<file path="src/rtl/bht_update_ctrl.sv">
// bht_update_ctrl: round-robin merge of two BHT update requesters through a small FIFO, plus a row-by-row flush sweep
// Ports:
//   clk_i, rst_ni               clock, synchronous active-low reset
//   flush_req_i                 start (or restart) a full-table clear sweep
//   debug_mode_i                accepted updates are dropped and counted
//   req_{a,b}_valid_i/ready_o   requester handshakes, pc and taken payload
//   upd_valid_o/pc_o/taken_o    registered update strobe to the table
//   clr_valid_o/clr_row_o       registered row-clear strobe to the table
//   flush_busy_o                sweep in progress
//   drop_cnt_o                  saturating count of debug-mode drops
module bht_update_ctrl #(
  parameter int unsigned NR_ROWS    = 512,
  parameter int unsigned FIFO_DEPTH = 4,
  parameter int unsigned VLEN       = 64
) (
  input  logic                       clk_i,
  input  logic                       rst_ni,
  input  logic                       flush_req_i,
  input  logic                       debug_mode_i,
  input  logic                       req_a_valid_i,
  output logic                       req_a_ready_o,
  input  logic [VLEN-1:0]            req_a_pc_i,
  input  logic                       req_a_taken_i,
  input  logic                       req_b_valid_i,
  output logic                       req_b_ready_o,
  input  logic [VLEN-1:0]            req_b_pc_i,
  input  logic                       req_b_taken_i,
  output logic                       upd_valid_o,
  output logic [VLEN-1:0]            upd_pc_o,
  output logic                       upd_taken_o,
  output logic                       clr_valid_o,
  output logic [$clog2(NR_ROWS)-1:0] clr_row_o,
  output logic                       flush_busy_o,
  output logic [15:0]                drop_cnt_o
);
  localparam int unsigned PW = $clog2(FIFO_DEPTH);
  typedef enum logic {IDLE, SWEEP} state_e;
  state_e state_q, state_d;
  logic prio_b_q;
  logic [PW:0] cnt_q;
  logic [PW-1:0] rd_q, wr_q;
  logic [VLEN-1:0] pc_mem [FIFO_DEPTH];
  logic taken_mem [FIFO_DEPTH];
  logic gnt_a, gnt_b, space, hs, hs_taken, load, pop, push;
  logic [VLEN-1:0] hs_pc;
  // prio_b_q is set once A wins a handshake, so B wins the next contested cycle
  assign gnt_a = req_a_valid_i & (~req_b_valid_i | ~prio_b_q);
  assign gnt_b = req_b_valid_i & ~gnt_a;
  // depth is a power of two, so the count MSB alone marks a full FIFO;
  // in IDLE a full FIFO still pops this cycle, freeing a slot
  assign space = ~cnt_q[PW] | (state_q == IDLE & cnt_q != '0);
  assign hs = req_a_ready_o | req_b_ready_o;
  assign hs_pc = gnt_a ? req_a_pc_i : req_b_pc_i;
  assign hs_taken = gnt_a ? req_a_taken_i : req_b_taken_i;
  // the output register loads whenever the next cycle is IDLE, so the first
  // IDLE cycle after a sweep already presents the oldest buffered update
  assign load = state_d == IDLE;
  assign pop = load & cnt_q != '0;
  assign push = hs & ~debug_mode_i & ~flush_req_i & ~(load & cnt_q == '0);
  always_ff @(posedge clk_i) begin
    if (!rst_ni) state_q <= IDLE;
    else state_q <= state_d;
  end
  always_comb begin
    state_d = (flush_req_i | (state_q == SWEEP & ~&clr_row_o)) ? SWEEP : IDLE;
  end
  always_comb begin
    req_a_ready_o = gnt_a & (debug_mode_i | space);
    req_b_ready_o = gnt_b & (debug_mode_i | space);
    flush_busy_o = state_q == SWEEP;
  end
  always_ff @(posedge clk_i) begin
    if (push) begin
      pc_mem[wr_q] <= hs_pc;
      taken_mem[wr_q] <= hs_taken;
    end
  end
  always_ff @(posedge clk_i) begin
    if (!rst_ni) begin
      prio_b_q <= 1'b0;
      cnt_q <= '0;
      rd_q <= '0;
      wr_q <= '0;
      upd_valid_o <= 1'b0;
      upd_pc_o <= '0;
      upd_taken_o <= 1'b0;
      clr_valid_o <= 1'b0;
      clr_row_o <= '0;
      drop_cnt_o <= '0;
    end else begin
      if (hs) prio_b_q <= gnt_a;
      if (flush_req_i) begin
        cnt_q <= '0;
        rd_q <= '0;
        wr_q <= '0;
      end else begin
        if (push) wr_q <= wr_q + 1'b1;
        if (pop) rd_q <= rd_q + 1'b1;
        cnt_q <= cnt_q + (PW+1)'(push) - (PW+1)'(pop);
      end
      upd_valid_o <= load & (pop | (hs & ~debug_mode_i));
      upd_pc_o <= pop ? pc_mem[rd_q] : hs_pc;
      upd_taken_o <= pop ? taken_mem[rd_q] : hs_taken;
      clr_valid_o <= state_d == SWEEP;
      clr_row_o <= (state_d == SWEEP & ~flush_req_i) ? clr_row_o + 1'b1 : '0;
      if (hs & debug_mode_i & ~flush_req_i & ~&drop_cnt_o) drop_cnt_o <= drop_cnt_o + 16'd1;
    end
  end
endmodule
</file>
<file path="config.mk">
export PLATFORM = ihp-sg13g2
export DESIGN_NAME = bht_update_ctrl
export DESIGN_NICKNAME = d
export VERILOG_FILES = /design/src/rtl/bht_update_ctrl.sv
export SDC_FILE = /design/constraint.sdc
export NUM_CORES = 1
export LEC_CHECK = 0
export BUFFER_PORTS_ARGS = -buffer_cell sg13g2_buf_4
export CAP_MARGIN = 20
export CORE_MARGIN = 18
export CORE_UTILIZATION = 30
export CTS_BUF_LIST = sg13g2_buf_4
export DETAILED_ROUTE_END_ITERATION = 8
export GPL_TIMING_DRIVEN = 1
export MAX_ROUTING_LAYER = Metal4
export PLACE_DENSITY = 0.48
export SYNTH_ARGS = -nofsm -noshare
export SYNTH_HDL_FRONTEND = slang
export SYNTH_SLANG_ARGS = --single-unit
</file>
<file path="constraint.sdc">
create_clock -name clk_i -period 1.4 [get_ports clk_i]
set_input_delay 0 -clock clk_i [delete_from_list [all_inputs] [get_ports clk_i]]
set_output_delay 0 -clock clk_i [all_outputs]
set_load 0.02 [all_outputs]
</file>
==> results of run 1 <==
## what timing repair did
action | in CTS | in global routing
setup buffers | 4 | 47
pin swaps | 4 | 51
gates cloned | 0 | 0
endpoints found under the setup margin | 102 | 305
endpoints found under the hold margin | 350 | 7
hold buffers | 136 | 3
gates resized for setup | 20 | 341
## layer usage
layer,part of all wire,global-route usage
Metal2,0.55,0.151
Metal3,0.45,0.110
Metal4,0.0060,0.000281
Metal5,0,-
## cell families (layout without fill, tap and decap cells)
| logic type | count (synthesis) | count (layout) | synth area share |
|---|---|---|---|
| simple gates | 484 | 484 | 0.128 |
| flops | 362 | 362 | 0.539 |
| buf+inv | 266 | 927 | 0.0994 |
| compound gates | 364 | 364 | 0.111 |
| xor+xnor | 14 | 14 | 0.00618 |
| mux | 132 | 132 | 0.115 |
| other cells | 1 | 363 | 0.000221 |
## state kept, by name, indices dropped and copies added, names as in the netlist, named ones only
register / flops
pc_mem: 256
taken_mem: 4
upd_taken_o: 1
upd_valid_o: 1
wr_q: 2
rd_q: 2
prio_b_q: 1
clr_valid_o: 1
upd_pc_o: 64
clr_row_o: 9
cnt_q: 3
drop_cnt_o: 16
## worst max-delay path, cell delays in order (launching register included)
cell      delay [ns]
dfrbpq_1        0.19
and4_2          0.21
nand3_1         0.10
a221oi_1        0.21
buf_4           0.21
buf_8           0.11
buf_16          0.07
nand3_1         0.06
a21oi_1         0.09
## path summary, 6_finish.rpt
| kind | depth (start not counted) | endpoint |
|---|---|---|
| setup / recovery | 8 | rd_q[1] |
| hold / removal | 5 | pc_mem[0][43] |
| setup reg to reg | 8 | rd_q[1] |
| hold reg to reg | 2 | pc_mem[1][20] |
## layout make-up
type / instances / share of cell area
Tie cell: 362 / 0.0566
Timing Repair Buffer: 649 / 0.242
Inverter: 146 / 0.0172
Sequential cell: 362 / 0.382
Antenna cell: 1 / 0.000117
Clock buffer: 97 / 0.0303
Clock inverter: 35 / 0.00461
Multi-Input combinational cell: 994 / 0.267
## cells in the final DEF, fill, tap and decap left out, drive strengths merged
cell         synthesis  final
buf                117    608
nor2                90     90
a21o                 2      2
and4                 6      6
o21ai              208    208
xnor2               10     10
nor4                 6      6
inv                146    181
and3                 4      4
antennanp            0      1
dlygate4sd3          0    138
mux2                67     67
nor3                 3      3
nand3               10     10
mux4                65     65
a22oi                1      1
nand3b               1      1
or4                  2      2
xor2                 4      4
or3                  7      7
and2                 7      7
a21oi              148    148
nand4                8      8
nand2              272    272
or2                 67     67
dfrbpq             362    362
nand2b               1      1
a221oi               5      5
tiehi                1    362
## power by group through the flow
| stage | logic, W | registers [W] | clock network (W) |
|---|---|---|---|
| finish | 0.00268 | 0.0153 | 0.00531 |
| floorplan | 0.00149 | 0.0154 | 0 |
| global placement | 0.00231 | 0.0154 | 0 |
| detailed placement | 0.00233 | 0.0154 | 0 |
| CTS | 0.00258 | 0.0152 | 0.00546 |
| global route | 0.00295 | 0.0153 | 0.00592 |
## stage by stage
stage                util  setup slack, ns  std cells
floorplan               -           0.0589       1984
global placement    0.360          -0.0911       2325
detailed placement  0.360           -0.126       2325
CTS                 0.397         -0.00771       2597
global route        0.427           -0.124       2646
finish              0.427          0.00919       2646
==> load_flow_metrics.sql, run 1 <==
INSERT INTO impl_metrics (metric_group, metric, value, unit) VALUES
('sta', 'setup_viol', '0', ''),
('sta', 'timing.final.crit_share', '0.993', ''),
('logic_synthesis', 'postSynthRegisterBits', '362', ''),
('critical_path', 'regToRegStartpoint', 'clr_row_o[3]', ''),
('pwr', 'switching_share', '0.177', ''),
('sta', 'fin_hold_ws', '0.188', 'ns'),
('logic_synthesis', 'syn-instance-count', '1623', ''),
('floorplan', 'floorplan.tapcells', '0', ''),
('logic_synthesis', 'synth.yosys.warnings', '1', ''),
('pwr', 'power.density_cell_area', '501', 'nW/µm²'),
('layout', 'fillerInstances', '6441', ''),
('drt', 'wl_metal3', '29900', 'µm'),
('logic_synthesis', 'avgSynthCellArea', '20.3', 'µm²'),
('layout', 'area_delta_synth_final', '41.2', '%'),
('layout', 'ff_latch_area', '17700', 'µm²'),
('floorplan', 'placeable_core_area', '109000', 'µm²'),
('global_route', 'grt_max_degree', '17', ''),
('drt', 'number_of_iterations_in_the_first_detailed_routing_pass', '4', ''),
('pwr', 'clockPowerShare', '0.229', ''),
('logic_synthesis', 'synth.top_cells.by_count', 'dfrbpq_1, nand2_1, o21ai_1', ''),
('critical_path', 'critical_path_class', 'reg -> reg', ''),
('placement', 'place.port_buffers', '230', ''),
('clock_tree', 'tritoncts', 'built', ''),
('critical_path', 'cp_data_required_time', '1.76', 'ns'),
('layout', 'design_area', '46400', 'µm²'),
('critical_path', 'worst_ep_arrival_time', '1.75', 'ns'),
('clock_tree', 'cts_inserted_buffers', '86', ''),
('pwr', 'reported_net_switching_power', '0.00411', 'W'),
('layout', 'multi_input_comb_area', '12400', 'µm²'),
('outcome', 'run_status', 'finished, violations left', ''),
('clock_tree', 'clock_pin_transition_on_the_worst_setup_and_hold_timing_paths', '0.04', 'ns'),
('sta', 'period_needed', '1.39', 'ns'),
('clock_tree', 'clock_tree.buffer_depth', '3', ''),
('pwr', 'cellInternalPower', '0.0191', 'W'),
('drt', 'detailroute.wirelength.metal4', '400', 'µm'),
('clock_tree', 'clkLatencyLatePin', '0.50', 'ns'),
('logic_synthesis', 'cell_with_the_most_instances_after_synthesis', 'dfrbpq_1', ''),
('drt', 'drt_drc_violations_left', '0', ''),
('drt', 'wl_per_cell', '25.4', 'µm'),
('clock_tree', 'cts.sinks', '362', ''),
('drt', 'detail_route.wirelength.metal2', '36800', 'µm'),
('sta', 'timing_worst_slew_pin_value', '0.312', 'ns'),
('floorplan', 'rows', '87', ''),
('floorplan', 'die_outline_width', '367', 'µm'),
('critical_path', 'worstSetupStartpoint', 'clr_row_o[3]', ''),
('floorplan', 'boundaryPins', '231', ''),
('floorplan', 'initial_utilization', '0.302', ''),
('logic_synthesis', 'ys_seq_area_frac', '0.539', ''),
('drt', 'num_vias', '13400', ''),
('placement', 'dp.final_hpwl', '49800', 'µm'),
('global_route', 'grt_pass1_wl', '101000', 'µm'),
('pwr', 'p_seq_frac', '0.656', ''),
('sta', 'final_max_slew_viol_count', '0', ''),
('drt', 'avgViaCountPerCell', '5.06', ''),
('sta', 'timing.fmax', '719', 'MHz'),
('drt', 'final_wirelength', '67100', 'µm'),
('critical_path', 'element_type_at_the_critical_path_end', 'register', ''),
('flow_run', 'max_cap_violations', '0', ''),
('worst_hold_path', 'min-delay-path-class', 'in -> reg', ''),
('sta', 'max_fanout_violation_count', '1', ''),
('outcome', 'failing_checks', 'max-fanout violations', ''),
('floorplan', 'height_of_the_die', '367', 'µm'),
('global_route', 'globalRouteTotalUtil', '0.0890', ''),
('layout', 'drive_gt1_frac', '0.340', ''),
('logic_synthesis', 'post-synth-top-area-cell', 'dfrbpq_1', ''),
('placement', 'globalplace.congestion', '0.630', ''),
('drt', 'ant_nets', '0', ''),
('global_route', 'global_route.overflow_total', '0', ''),
('floorplan', 'die_footprint', '135000', 'µm²'),
('pwr', 'pwr-share-comb', '0.115', ''),
('sta', 'fin_tns_setup', '0', 'ns');
No activity file was read; power rests on OpenSTA's default activity.
==> run 2, diff against run 1 <==
==> constraint.sdc (replaced) <==
create_clock -name clk_i -period 1.35 [get_ports clk_i]
set_input_delay 0 -clock clk_i [delete_from_list [all_inputs] [get_ports clk_i]]
set_output_delay 0 -clock clk_i [all_outputs]
set_load 0.02 [all_outputs]
==> run 2 against run 1 <==
Net effect: largest power group unchanged; register-to-register slack worse by 0.12 ns; global-route usage about the same; the run ends with max-fanout violations, negative setup slack unresolved; setup slack worse by 0.12 ns; non-clock buffer count up 26.
==> load_flow_metrics.sql, run 2 (synthesis results as in run 1) <==
INSERT INTO impl_metrics (metric_group, metric, value, unit) VALUES
('layout', 'largest_registers', 'pc_mem (256), upd_pc_o (64), drop_cnt_o (16)', ''),
('floorplan', 'initial_utilization', '0.302', ''),
('sta', 'timing_worst_slew_pin_value', '0.293', 'ns'),
('floorplan', 'rows', '87', ''),
('sta', 'timing.final.crit_share', '1.08', ''),
('drt', 'detailroute.wirelength.metal4', '469', 'µm'),
('clock_tree', 'clock_pin_transition_on_the_worst_setup_and_hold_timing_paths', '0.05', 'ns'),
('critical_path', 'critical_path_class', 'reg -> reg', ''),
('clock_tree', 'cts-root-buf', 'buf_4', ''),
('critical_path', 'worstSetupStartpoint', 'cnt_q[2]', ''),
('placement', 'dp.final_hpwl', '49700', 'µm'),
('critical_path', 'ff2ff_path_depth', '9', ''),
('critical_path', 'path_cells', 'a21o_1 -> buf_2 -> nor4_2 -> buf_1 -> nand4_1 -> buf_4 -> buf_16 -> buf_8 -> o21ai_1', ''),
('drt', 'detail_route.wirelength.metal2', '36700', 'µm'),
('layout', 'largest_register_ff_count', '256', ''),
('floorplan', 'die_outline_width', '367', 'µm'),
('clock_tree', 'cts.sinks', '362', ''),
('drt', 'detailed_route_iter0_violations', '462', ''),
('placement', 'globalplace.congestion', '0.634', ''),
('global_route', 'globalRouteTotalUtil', '0.0895', ''),
('floorplan', 'boundaryPins', '231', ''),
('floorplan', 'floorplan.tapcells', '0', ''),
('sta', 'max_fanout_violation_count', '1', ''),
('global_route', 'global_route.overflow_total', '0', ''),
('critical_path', 'worstPathMaxFanout', '8', ''),
('critical_path', 'cpLargestDelayFamily', 'buffers and inverters', ''),
('global_route', 'grt_antenna_before_repair', '1', ''),
('sta', 'grt_setup_unrepaired', 'yes', ''),
('drt', 'wl_metal3', '30300', 'µm'),
('placement', 'post-place-cells', '2341', ''),
('worst_hold_path', 'min-delay-path-class', 'in -> reg', ''),
('drt', 'avgViaCountPerCell', '5.04', ''),
('layout', 'post_layout_nets', '2764', ''),
('outcome', 'failing_checks', 'max-fanout violations, negative setup slack', ''),
('sta', 'final_max_slew_viol_count', '0', ''),
('worst_hold_path', 'hold-path-cell-count', '5', ''),
('drt', 'final_wirelength', '67500', 'µm'),
('critical_path', 'critical_path_depth', '9', ''),
('drt', 'drt_drc_violations_left', '0', ''),
('critical_path', 'critical_path.slowest_cell', 'dfrbpq_2', ''),
('critical_path', 'cp_num_buf_inv', '5', ''),
('layout', 'final_common_cell', 'tiehi', ''),
('critical_path', 'slowest_delay', '0.21', 'ns'),
('drt', 'wl_per_cell', '25.2', 'µm'),
('critical_path', 'regToRegStartpoint', 'cnt_q[2]', ''),
('pwr', 'power.density_cell_area', '517', 'nW/µm²'),
('clock_tree', 'tritoncts', 'built', ''),
('critical_path', 'start_kind', 'register', ''),
('clock_tree', 'clock_tree.htree_level_count', '4', ''),
('worst_hold_path', 'min_from', 'req_a_pc_i[46]', ''),
('pwr', 'leakage', '4250', 'nW'),
('clock_tree', 'clock_tree.buffer_depth', '3', ''),
('layout', 'area_delta_synth_final', '43.5', '%'),
('pwr', 'peakVddDrop', '21300', 'µV'),
('outcome', 'run_status', 'finished, violations left', ''),
('sta', 'fin_hold_ws', '0.175', 'ns'),
('flow_run', 'max_cap_violations', '0', ''),
('sta', 'setup_viol', '248', ''),
('layout', 'multi_input_comb_area', '12400', 'µm²'),
('drt', 'num_vias', '13500', ''),
('global_route', 'grt_max_degree', '17', ''),
('sta', 'period_needed', '1.46', 'ns'),
('layout', 'fillerInstances', '6399', ''),
('floorplan', 'die_footprint', '135000', 'µm²'),
('sta', 'finClkSkew', '0.0193', 'ns'),
('clock_tree', 'cts_inserted_buffers', '87', ''),
('layout', 'drive_gt1_frac', '0.337', ''),
('floorplan', 'height_of_the_die', '367', 'µm'),
('sta', 'hold_violations', '0', ''),
('sta', 'worst_slew_margin_rel', '0.883', ''),
('placement', 'place.port_buffers', '230', ''),
('critical_path', 'element_type_at_the_critical_path_end', 'register', ''),
('critical_path', 'cp_data_required_time', '1.72', 'ns'),
('floorplan', 'placeable_core_area', '109000', 'µm²'),
('critical_path', 'worst_ep_arrival_time', '1.82', 'ns'),
('layout', 'layout.cells.most_common_list', 'tiehi, dfrbpq_1, buf_4', ''),
('layout', 'fin_cells', '2677', ''),
('clock_tree', 'clkLatencyLatePin', '0.51', 'ns'),
('global_route', 'grt_pass1_vias', '14400', ''),
('sta', 'final_critical_path_setup_slack', '-0.107', 'ns'),
('drt', 'ant_nets', '0', ''),
('layout', 'max_flop_register', 'pc_mem', ''),
('global_route', 'grt_pass1_wl', '101000', 'µm'),
('layout', 'ff_latch_area', '17700', 'µm²'),
('sta', 'timing.fmax', '686', 'MHz'),
('drt', 'number_of_iterations_in_the_first_detailed_routing_pass', '4', '');
-- run 2: worst min-delay path, stage by stage --
cell and delay, ns:
dlygate4sd3_1 0.36, buf_4 0.07, inv_1 0.03, mux2_2 0.13, a21oi_2 0.06
-- run 2: per-layer routing --
layer / global-route usage / part of all wire / vias to the layer above
Metal5: - / 0 / -
Metal4: 0 / 0.0070 / 0
Metal3: 0.111 / 0.45 / 79
Metal2: 0.152 / 0.54 / 5892
Metal1: - / - / 7525
-- run 2: cell type report --
| class | count | area share |
|---|---|---|
| clock buffer | 97 | 0.0298 |
| inverter | 146 | 0.0169 |
| antenna | 1 | 0.000115 |
| sequential | 362 | 0.376 |
| clock inverter | 40 | 0.00500 |
| tie | 362 | 0.0557 |
| multi-input combinational | 994 | 0.263 |
| timing repair buffer | 675 | 0.253 |
-- run 2: where the power goes --
part	internal (W)	switching (W)
clock network	0.00273	0.00285
logic	0.00173	0.00125
registers	0.0155	0.000315
-- run 2: what timing repair did --
action / 4_1_cts / 5_1_grt
pin swaps: 84 / 61
setup endpoints to repair: 289 / 331
setup buffers: 32 / 38
endpoints found under the hold margin: 352 / 0
hold buffers: 138 / 0
gates resized for setup: 146 / 212
-- run 2: per-stage QoR --
step,instance area (µm²),setup TNS (ns),util,setup slack (ns),total power (W)
finish,47200,-11.88,0.434,-0.107,0.0244
global route,47200,-42.92,0.434,-0.200,0.0254
CTS,44900,-7.14,0.413,-0.0799,0.0244
detailed placement,39500,-13.79,0.363,-0.393,0.0184
global placement,39500,-5.09,0.363,-0.0893,0.0184
floorplan,35500,0,-,0.00889,0.0175
-- run 2: path summary, 6_finish.rpt --
kind              endpoint  slack [ns]
max          pc_mem[2][32]       -0.11
min          pc_mem[0][46]        0.17
max reg2reg  pc_mem[2][32]       -0.11
min reg2reg   pc_mem[1][5]        0.28
==> run 3, diff against run 2 <==
--- a/config.mk
+++ b/config.mk
@@ -11,9 +11,11 @@
 export CORE_UTILIZATION = 30
 export CTS_BUF_LIST = sg13g2_buf_4
 export DETAILED_ROUTE_END_ITERATION = 8
+export GPL_ROUTABILITY_DRIVEN = 0
 export GPL_TIMING_DRIVEN = 1
 export MAX_ROUTING_LAYER = Metal4
 export PLACE_DENSITY = 0.48
+export REMOVE_ABC_BUFFERS = 1
 export SYNTH_ARGS = -nofsm -noshare
 export SYNTH_HDL_FRONTEND = slang
 export SYNTH_SLANG_ARGS = --single-unit
==> run 3 against run 2 <==
Net effect: worst hold slack improved by 0.012 ns; sequential power about the same; largest cell class unchanged; clock power decreased by 1%; non-clock buffer count increased by 5; register-to-register slack improved by 0.08 ns; combinational power decreased by 5%; clock skew decreased by 0.0023 ns; the run still ends with max-fanout violations, negative setup slack unresolved; critical path depth unchanged; global-route usage about the same; final cell count decreased by 0.11%.
==> load_flow_metrics.sql, run 3 (synthesis results as in run 1) <==
INSERT INTO impl_metrics (metric_group, metric, value, unit) VALUES
('pwr', 'finalPower', '0.0241', 'W'),
('layout', 'max_flop_register', 'pc_mem', ''),
('global_route', 'grt_max_degree', '17', ''),
('sta', 'fin_hold_ws', '0.187', 'ns'),
('clock_tree', 'cts.sinks', '362', ''),
('drt', 'avgViaCountPerCell', '5.02', ''),
('worst_hold_path', 'min-delay-path-class', 'in -> reg', ''),
('floorplan', 'height_of_the_die', '367', 'µm'),
('clock_tree', 'cts_inserted_buffers', '86', ''),
('global_route', 'grt_antenna_before_repair', '0', ''),
('drt', 'detailed_route_iter0_violations', '421', ''),
('layout', 'fillerInstances', '6492', ''),
('outcome', 'failing_checks', 'max-fanout violations, negative setup slack', ''),
('layout', 'final_common_cell', 'tiehi', ''),
('critical_path', 'critical_path_class', 'reg -> reg', ''),
('placement', 'pre_cts_ws', '-0.109', 'ns'),
('floorplan', 'initial_utilization', '0.302', ''),
('layout', 'area_delta_synth_final', '40.5', '%'),
('drt', 'ant_nets', '0', ''),
('sta', 'timing.final.crit_share', '1.02', ''),
('floorplan', 'placeable_core_area', '109000', 'µm²'),
('critical_path', 'worstPathMaxFanout', '8', ''),
('floorplan', 'boundaryPins', '231', ''),
('floorplan', 'rows', '87', ''),
('clock_tree', 'clock_tree.buffer_depth', '3', ''),
('layout', 'multi_input_comb_area', '12200', 'µm²'),
('layout', 'layout.cells.most_common_list', 'tiehi, dfrbpq_1, buf_4', ''),
('pwr', 'leakage', '4280', 'nW'),
('drt', 'number_of_iterations_in_the_first_detailed_routing_pass', '7', ''),
('flow_run', 'max_cap_violations', '0', ''),
('critical_path', 'crit_path_frequent_cell', 'buf_16', ''),
('pwr', 'power.density_cell_area', '523', 'nW/µm²'),
('sta', 'timing_worst_slew_pin_value', '0.292', 'ns'),
('clock_tree', 'clkLatencyLatePin', '0.50', 'ns'),
('critical_path', 'worst_ep_arrival_time', '1.74', 'ns'),
('sta', 'finClkSkew', '0.0170', 'ns'),
('critical_path', 'cp_data_required_time', '1.72', 'ns'),
('critical_path', 'cp_num_buf_inv', '5', ''),
('layout', 'antennaDiodeCount', '0', ''),
('pwr', 'peakVddDrop', '15300', 'µV'),
('global_route', 'global_route.overflow_total', '0', ''),
('clock_tree', 'cts-root-buf', 'buf_4', ''),
('sta', 'period_needed', '1.37', 'ns'),
('sta', 'timing.fmax', '728', 'MHz'),
('layout', 'ff_latch_area', '17700', 'µm²'),
('global_route', 'globalRouteTotalUtil', '0.0895', ''),
('critical_path', 'slowest_delay', '0.20', 'ns'),
('layout', 'drive_gt1_frac', '0.322', ''),
('sta', 'grt_setup_unrepaired', 'yes', ''),
('sta', 'worst_slew_margin_rel', '0.883', ''),
('drt', 'num_vias', '13400', ''),
('layout', 'largest_registers', 'pc_mem (256), upd_pc_o (64), drop_cnt_o (16)', ''),
('clock_tree', 'tritoncts', 'built', ''),
('floorplan', 'floorplan.tapcells', '0', ''),
('clock_tree', 'clock_tree.htree_level_count', '4', ''),
('sta', 'final_max_slew_viol_count', '0', ''),
('layout', 'largest_register_ff_count', '256', ''),
('critical_path', 'path_cells', 'a21o_1 -> buf_1 -> nor4_2 -> nand4_1 -> buf_2 -> buf_16 -> buf_16 -> buf_8 -> o21ai_1', ''),
('sta', 'fin_tns_setup', '-0.270', 'ns'),
('global_route', 'grt_pass1_wl', '102000', 'µm'),
('critical_path', 'element_type_at_the_critical_path_end', 'register', ''),
('layout', 'post_layout_nets', '2768', ''),
('critical_path', 'critical_path.slowest_cell', 'dfrbpq_2', ''),
('global_route', 'grt_pass1_vias', '14900', ''),
('drt', 'drt_drc_violations_left', '0', ''),
('outcome', 'run_status', 'finished, violations left', ''),
('critical_path', 'start_kind', 'register', ''),
('floorplan', 'die_outline_width', '367', 'µm'),
('critical_path', 'cpLargestDelayFamily', 'buffers and inverters', ''),
('floorplan', 'die_footprint', '135000', 'µm²'),
('sta', 'setup_viol', '43', ''),
('sta', 'hold_violations', '0', ''),
('placement', 'dp.final_hpwl', '49800', 'µm'),
('drt', 'wl_per_cell', '25.1', 'µm'),
('drt', 'final_wirelength', '67100', 'µm'),
('placement', 'place.port_buffers', '230', ''),
('sta', 'final_critical_path_setup_slack', '-0.0228', 'ns'),
('clock_tree', 'clock_pin_transition_on_the_worst_setup_and_hold_timing_paths', '0.04', 'ns'),
('sta', 'max_fanout_violation_count', '1', '');
==> run 3: cell count changes in the layout (fill, tap and decap cells not counted), moves of 5 or more <==
cell and delta:
a21oi_2 -42, buf_8 +14, nand2_2 +23, nor2_2 -24
a21oi_1 +42, buf_16 -27, nor2_1 +24, nand2_1 -23
buf_4 -5, buf_2 +22
==> run 3: power breakdown <==
part	switching, W	total [W]	internal [W]
combinational	0.00118	0.00282	0.00164
clock	0.00278	0.00550	0.00271
sequential	0.000304	0.0158	0.0155
total	0.00427	0.0241	0.0199
==> run 3: per-stage QoR <==
| step | instance area (µm²) | utilization | cells |
|---|---|---|---|
| finish | 46200 | 0.425 | 2674 |
| CTS | 45100 | 0.415 | 2666 |
| global placement | 39700 | 0.365 | 2363 |
| floorplan | 33000 | - | 1864 |
| global route | 46200 | 0.425 | 2674 |
| detailed placement | 39700 | 0.365 | 2363 |
==> run 3: worst reg2reg max path, stage by stage (launching register included) <==
cell and delay [ns]:
dfrbpq_2 0.20, a21o_1 0.13, buf_1 0.08, nor4_2 0.18, nand4_1 0.17, buf_2 0.13, buf_16 0.09, buf_16 0.10
buf_8 0.08, o21ai_1 0.09
==> run 3: final cells by class <==
class,count,share of cell area
flip-flops and latches,362,0.384
clock buffers,97,0.0305
tie cells,362,0.0569
inverters,146,0.0173
clock inverters,33,0.00416
repair buffers,680,0.243
multi-input cells,994,0.265
==> run 3: repair_timing <==
| action | CTS | global route |
|---|---|---|
| hold buffers | 136 | 3 |
| setup buffers | 38 | 9 |
| endpoints found under the setup margin | 265 | 317 |
| resized for setup | 116 | 141 |
| hold endpoints to repair | 362 | 8 |
| pin swaps | 40 | 18 |
==> run 3: worst paths after layout <==
check / from / to / slack [ns] / depth (start not counted)
setup reg to reg: cnt_q[2] / pc_mem[2][33] / -0.02 / 9
hold / removal: req_a_pc_i[63] / pc_mem[1][63] / 0.19 / 5
hold reg to reg: pc_mem[1][19] / pc_mem[1][19] / 0.28 / 2
setup / recovery: cnt_q[2] / pc_mem[2][33] / -0.02 / 9
==> run 3: metal layers <==
layer   global-route usage  wire length [µm]  vias to the layer above  share of wire
Metal1                   -                 -                     7508              -
Metal2               0.142             34200                     5819           0.51
Metal3               0.119             32500                       93           0.48
Metal4            0.000156               455                        0         0.0068
Metal5                   -                 0                        -              0
